[config.mk]
export PLATFORM = ihp-sg13g2
export DESIGN_NAME = serial_add_sequencer
export DESIGN_NICKNAME = d
export VERILOG_FILES = /design/src/rtl/serial_add_sequencer.sv
export SDC_FILE = /design/constraint.sdc
export NUM_CORES = 1
export LEC_CHECK = 0
export ABC_AREA = 1
export CORE_AREA = 18 18 81 84
export DETAILED_ROUTE_END_ITERATION = 6
export DIE_AREA = 0 0 99 102
export DONT_BUFFER_PORTS = 1
export PLACE_DENSITY_LB_ADDON = 0.12
export SYNTH_ARGS = -nofsm -noshare
export SYNTH_HDL_FRONTEND = slang
export SYNTH_SLANG_ARGS = --single-unit
[constraint.sdc]
create_clock -name clock -period 1 [get_ports clock]
set_input_delay 0.2 -clock clock [delete_from_list [all_inputs] [get_ports clock]]
set_output_delay 0.2 -clock clock [all_outputs]
set_load 0.005 [all_outputs]
[src/rtl/serial_add_sequencer.sv]
// Sequences a bit-serial adder datapath: operand load, WIDTH shifts, result collection.
// Latency: out_valid rises WIDTH+2 edges after acceptance (counting the accepting edge); holds until out_ready.
module serial_add_sequencer #(
    parameter int WIDTH = 4
) (
    input  logic             clock,
    input  logic             clear,
    input  logic             in_valid,
    output logic             in_ready,
    input  logic [WIDTH-1:0] op_a,
    input  logic [WIDTH-1:0] op_b,
    output logic [WIDTH-1:0] load_a,
    output logic [WIDTH-1:0] load_b,
    output logic             reg_enable,
    output logic             carry_clear_n,
    input  logic             sum_bit,
    input  logic             carry_bit,
    output logic [WIDTH-1:0] result,
    output logic             carry_out,
    output logic             out_valid,
    input  logic             out_ready
);

    localparam int CNT_W = (WIDTH > 2) ? $clog2(WIDTH) : 1;
    localparam logic [CNT_W-1:0] LAST = CNT_W'(WIDTH - 1);

    typedef enum logic [1:0] {
        IDLE  = 2'd0,
        LOAD  = 2'd1,
        SHIFT = 2'd2,
        DONE  = 2'd3
    } state_t;

    state_t           state;
    logic [CNT_W-1:0] count;

    always_ff @(posedge clock or posedge clear) begin
        if (clear) begin
            state         <= IDLE;
            load_a        <= '0;
            load_b        <= '0;
            result        <= '0;
            carry_out     <= 1'b0;
            count         <= '0;
            reg_enable    <= 1'b0;
            out_valid     <= 1'b0;
            in_ready      <= 1'b0;
            carry_clear_n <= 1'b0;
        end else begin
            case (state)
                IDLE: begin
                    reg_enable    <= 1'b0;
                    carry_clear_n <= 1'b1;
                    if (in_ready && in_valid) begin
                        load_a        <= op_a;
                        load_b        <= op_b;
                        in_ready      <= 1'b0;
                        // Carry clear is registered, so it must drop on entry to LOAD.
                        carry_clear_n <= 1'b0;
                        state         <= LOAD;
                    end else begin
                        in_ready <= 1'b1;
                    end
                end
                LOAD: begin
                    count         <= '0;
                    result        <= '0;
                    reg_enable    <= 1'b1;
                    carry_clear_n <= 1'b1;
                    state         <= SHIFT;
                end
                SHIFT: begin
                    result <= {sum_bit, result[WIDTH-1:1]};
                    count  <= count + 1'b1;
                    if (count == LAST) begin
                        // carry_bit here is the carry out of the MSB addition.
                        carry_out  <= carry_bit;
                        reg_enable <= 1'b0;
                        out_valid  <= 1'b1;
                        state      <= DONE;
                    end
                end
                DONE: begin
                    if (out_ready) begin
                        out_valid <= 1'b0;
                        in_ready  <= 1'b1;
                        state     <= IDLE;
                    end
                end
                default: begin
                    reg_enable    <= 1'b0;
                    out_valid     <= 1'b0;
                    in_ready      <= 1'b0;
                    carry_clear_n <= 1'b1;
                    state         <= IDLE;
                end
            endcase
        end
    end

endmodule

== Yosys cells after proc, flatten, opt, wreduce, memory -nomap -nowiden ==
Cells that the tools add are included.

* $add $sub $neg: 1
* Equal/unequal tests: 7
* Muxes and demuxes: 15
* Reduce and logical (&&, ||, !) cells: 13

{| class="wikitable"
|+ Operators by type and width
! kind !! count
|-
| $pmux 2 s4 || 1
|-
| $pmux 4 s2 || 1
|-
| $reduce_and 2->1 || 4
|-
| $reduce_bool 2->1 || 4
|-
| $eq 2x2->1 const B || 3
|-
| $mux 2 || 3
|-
| $ne 2x2->1 const B || 3
|-
| $pmux 1 s2 || 3
|-
| $reduce_and 3->1 || 2
|-
| $mux 1 || 5
|-
| $pmux 2 s2 || 1
|-
| $pmux 1 s3 || 1
|-
| $reduce_bool 3->1 || 1
|-
| $add 2x1->2 const B || 1
|-
| $eq 2x1->1 const B || 1
|-
| $logic_not 2->1 || 1
|-
| $logic_and 1x1->1 || 1
|}

* Register bits: 21
* Input bits: 14
* Output and inout port bits: 17
* Logic and storage cells: 46

== Logic depth before layout (Yosys ltp) ==
* Depth after elaboration: 3
* Gate-level depth with buffers: 6
* Mapped depth without buffers: 6

== Worst setup path after synthesis ==
No wires, ideal clock.

* Path kind: flip-flop to flip-flop
* Start: reg state[1]
* End: reg load_a[0]
* Setup time: 0.126 ns
* Arrival: 0.601 ns
* Required time: 0.874 ns
* Setup slack: 0.272 ns
* Stages on the path, launching flop included: 5
* Buffers on the path: 1
* Period minus slack after synthesis: 0.728 ns
* Cell sequence: dfrbpq_1 -> nor2_2 -> nand2_2 -> buf_8 -> o21ai_1

* Longest elaborated chain between the ends: 2

{| class="wikitable"
|+ Ends and longest elaborated chain
! element !! line !! text
|-
| start, declared || 34 || <nowiki>state_t state;</nowiki>
|-
| start signal, assigned || 39 || <nowiki>state <= IDLE;</nowiki>
|-
| start signal, assigned || 60 || <nowiki>state <= LOAD;</nowiki>
|-
| start signal, assigned || 70 || <nowiki>state <= SHIFT;</nowiki>
|-
| $logic_not 2->1 || 50 || <nowiki>case (state)</nowiki>
|-
| $reduce_and 2->1 (no source line) || n/a ||
|-
| end signal, assigned || 55 || <nowiki>load_a <= op_a;</nowiki>
|-
| end, declared || 12 || <nowiki>output logic [WIDTH-1:0] load_a,</nowiki>
|}

Every way passes these cells.
A chain may end at the register's enable or synchronous reset.

== Worst setup path after layout ==
* Start: reg state[1]
* End: reg result[1]

* Longest elaborated chain between the ends: 2
* Elaborated cells on any way between the ends: 4
* Those cells by class: 2 x eq/ne; 1 x mux; 1 x reduce/logical

{| class="wikitable"
|+ Ends and longest elaborated chain
! element !! line !! text
|-
| $eq 2x2->1 / $eq 2x1->1 (equally long branches) || 50 ||
|-
| $pmux 4 s2 / $reduce_bool 2->1 (equally long branches) || n/a ||
|-
| end signal, assigned || 73 || <nowiki>result <= {sum_bit, result[WIDTH-1:1]};</nowiki>
|-
| end, declared || 18 || <nowiki>output logic [WIDTH-1:0] result,</nowiki>
|}

Parallel ways exist; a longest one is shown, timed or not.

==> results.toml <==
[outcome]
status = "completed"

[floorplan]
die_area_um2 = 10100
std_cell_rows = 17
coreArea_um2 = 4010
start_util_pct = 40.2
die_h_um = 102
chipWidth_um = 99
num_io_pins = 31
n_tap_cell = 0

[routing]
via_count = 599
postRouteAntennaNets = 0
wl_metal3_um = 1210
finalWirelength_um = 2670
viasPerCell = 5.65
post_drt_wl_per_cell_um = 25.2
drtIter0Drc = 39
drt-pass1-iter-count = 3
drcViolationCount = 0
wl_metal4_um = 0
wl_metal2_um = 1450

[yosys]
synth_top_cell_by_area = "dfrbpq_1"
synth_warnings = 1
syn_area_per_cell_um2 = 17.0
ys_types = 14
synth.net_count = 109
netlist_area_um2 = 1610
ys_seq_elements = 21
synth_top_cell_area_share_pct = 63.9
synth-seq-area-share_pct = 63.9
synthTopCellsByArea = "dfrbpq_1 64%, nand2_1 11%, o21ai_1 7.3%, inv_1 6.8%, nand2_2 2.0%"
syn_inst = 95

[global_routing]
grtUsagemetal3_pct = 6.54
grt_max_degree = 9
grt_busiest_layer = "Metal2"
grt_pass1_vias = 625
antenna_found_initial = 0
grt_use_metal4_pct = 0
grt_usage_pct = 4.02
grt-ovfl-total = 0
grt_pass1_wl_um = 4180
metal2_usage_pct = 9.83

[cts]
cts_buffer_depth = 2
cts_resized = 0
cts_buffers = 5
hold_buffers = 0
path_clk_slew_ns = 0.06
cts_setup_buffers = 0
clk_latency_ns = 0.20
cts-htree-levels = 2
cts.sinks = 21
cts_tree = "done"
cts-root-buf = "buf_2"

[timing]
rsz0062_at_grt = "no"
hold_violations = 0
setup-violations-final = 0
tightest_slew_ns = 0.216
fmax_ghz = 1.15
slew_headroom_pct = 91.4
skew_ns = 0.00299
fin_crit_ns = 0.867
maxSlewViolCount = 0
finalCritPeriodShare_pct = 86.7
worst_slack_ns = 0.133
hold_slack_ns = 0.101
tns_ns = 0
drv_fanout = 0

[worst_setup_path]
crit_required_ns = 1.06
path_cells = "xnor2_1, inv_1, o21ai_1"
critPathKind = "register to register"
crit_start = "state[1]$_DFFE_PP0P_"
end_kind = "register"
start_kind = "register"
regToRegSetupSlack_ns = 0.13
cpMaxStageDelayCell = "dfrbpq_1"
rr_startpoint = "state[1]$_DFFE_PP0P_"
crit_fanout = 8
critPathMaxStageDelay_ns = 0.28
cp.arrival_ns = 0.93
crit_family = "flip-flops"
rr_endpoint = "result[1]$_DFFE_PP0P_"
path_buf_inv = 1
path_depth = 3
reg2reg_depth = 3
critical_path.endpoint = "result[1]$_DFFE_PP0P_"

[power_and_ir_drop]
p_leak_nw = 151
powerDensity_nw_per_um2 = 1570
ir_drop_uv = 18900

[place]
dpl_cell_area_um2 = 1620
dp_hpwl_um = 2100
gp_congestion = 0.494
dp_slack_ns = 0.169
port_buffers = 0

[flow_run]
max_cap_violations = 0

[final_layout]
syn2layout_area_growth_pct = 4.39
final_layout_size_suffix_gt1_share_pct = 10.4
antennaDiodeCount = 0
stdcell_area_um2 = 1680
final_util_pct = 41.9
fin_nets = 119

[min_path]
hold_path.class = "input port to register"
==> where the power goes <==
| part | switching, mW | internal (mW) |
|---|---|---|
| clock | 0.183 | 0.109 |
| combinational | 0.308 | 0.191 |
| sequential | 0.198 | 1.66 |
| total | 0.689 | 1.96 |
==> state kept, by name, summed over array words and instances (netlist names) <==
name / count
load_a: 4
load_b: 4
result: 4
count: 2
state: 2
carry_clear_n: 1
carry_out: 1
in_ready: 1
out_valid: 1
reg_enable: 1
==> per-layer routing <==
metal | vias to the layer above | share of wire [%]
Metal5 | - | 0
Metal1 | 325 | -
Metal4 | 0 | 0
Metal2 | 274 | 54
Metal3 | 0 | 46
==> cells by family after synthesis <==
| logic type | synth area share (%) |
|---|---|
| XOR/XNOR | 0.901 |
| flip-flops | 63.9 |
| AO/OA/AOI/OAI | 9.91 |
| AND/OR/NAND/NOR | 17.1 |
| buffers and inverters | 8.22 |
==> synth_stat cells, drive strengths merged <==
cell,instances
a21o,1
a21oi,2
a22oi,1
buf,1
dfrbpq,21
inv,20
nand2,27
nand2b,1
nand3,3
nor2,4
o21ai,13
xnor2,1
==> worst min-delay path by stage <==
stage / startpoint / depth (start not counted) / to
6_report: sum_bit / 2 / result[3]$_DFFE_PP0P_
5_1_grt: carry_bit / 2 / carry_out$_DFFE_PP0P_
4_1_cts: sum_bit / 2 / result[3]$_DFFE_PP0P_
3_5_place_dp: count[1]$_DFFE_PP0P_ / 2 / count[1]$_DFFE_PP0P_
3_3_place_gp: count[1]$_DFFE_PP0P_ / 2 / count[1]$_DFFE_PP0P_
2_1_floorplan: count[1]$_DFFE_PP0P_ / 2 / count[1]$_DFFE_PP0P_
==> final cells by class <==
class | instances | area [um2]
clock inverters | 3 | 16.3
flip-flops and latches | 21 | 1030
clock buffers | 5 | 45.4
repair buffers | 4 | 32.7
multi-input cells | 53 | 450
fillers | 253 | 2330
inverters | 20 | 109
==> worst reg2reg max path: cells and delay by family, from the launching register on <==
kind	cells	stage delay, ns
buffers and inverters	1	0.11
xor gates and xnor gates	1	0.23
DFF	1	0.28
AOI/OAI and AO/OA	1	0.11
==> stage by stage <==
| stage | cells | total power, mW |
|---|---|---|
| after floorplan | 95 | 2.23 |
| after global placement | 98 | 2.38 |
| after detailed placement | 98 | 2.39 |
| after CTS | 106 | 2.68 |
| after global routing | 106 | 2.82 |
| final | 106 | 2.65 |
==> cells in the final DEF, fill, tap and decap left out, drive strengths merged, types with 2 or more instances in the layout <==
cell and n:
a21oi 2, buf 9, dfrbpq 21, inv 23, nand2 27, nand3 3, nor2 4, o21ai 13
(Power assumes the default switching activity.)
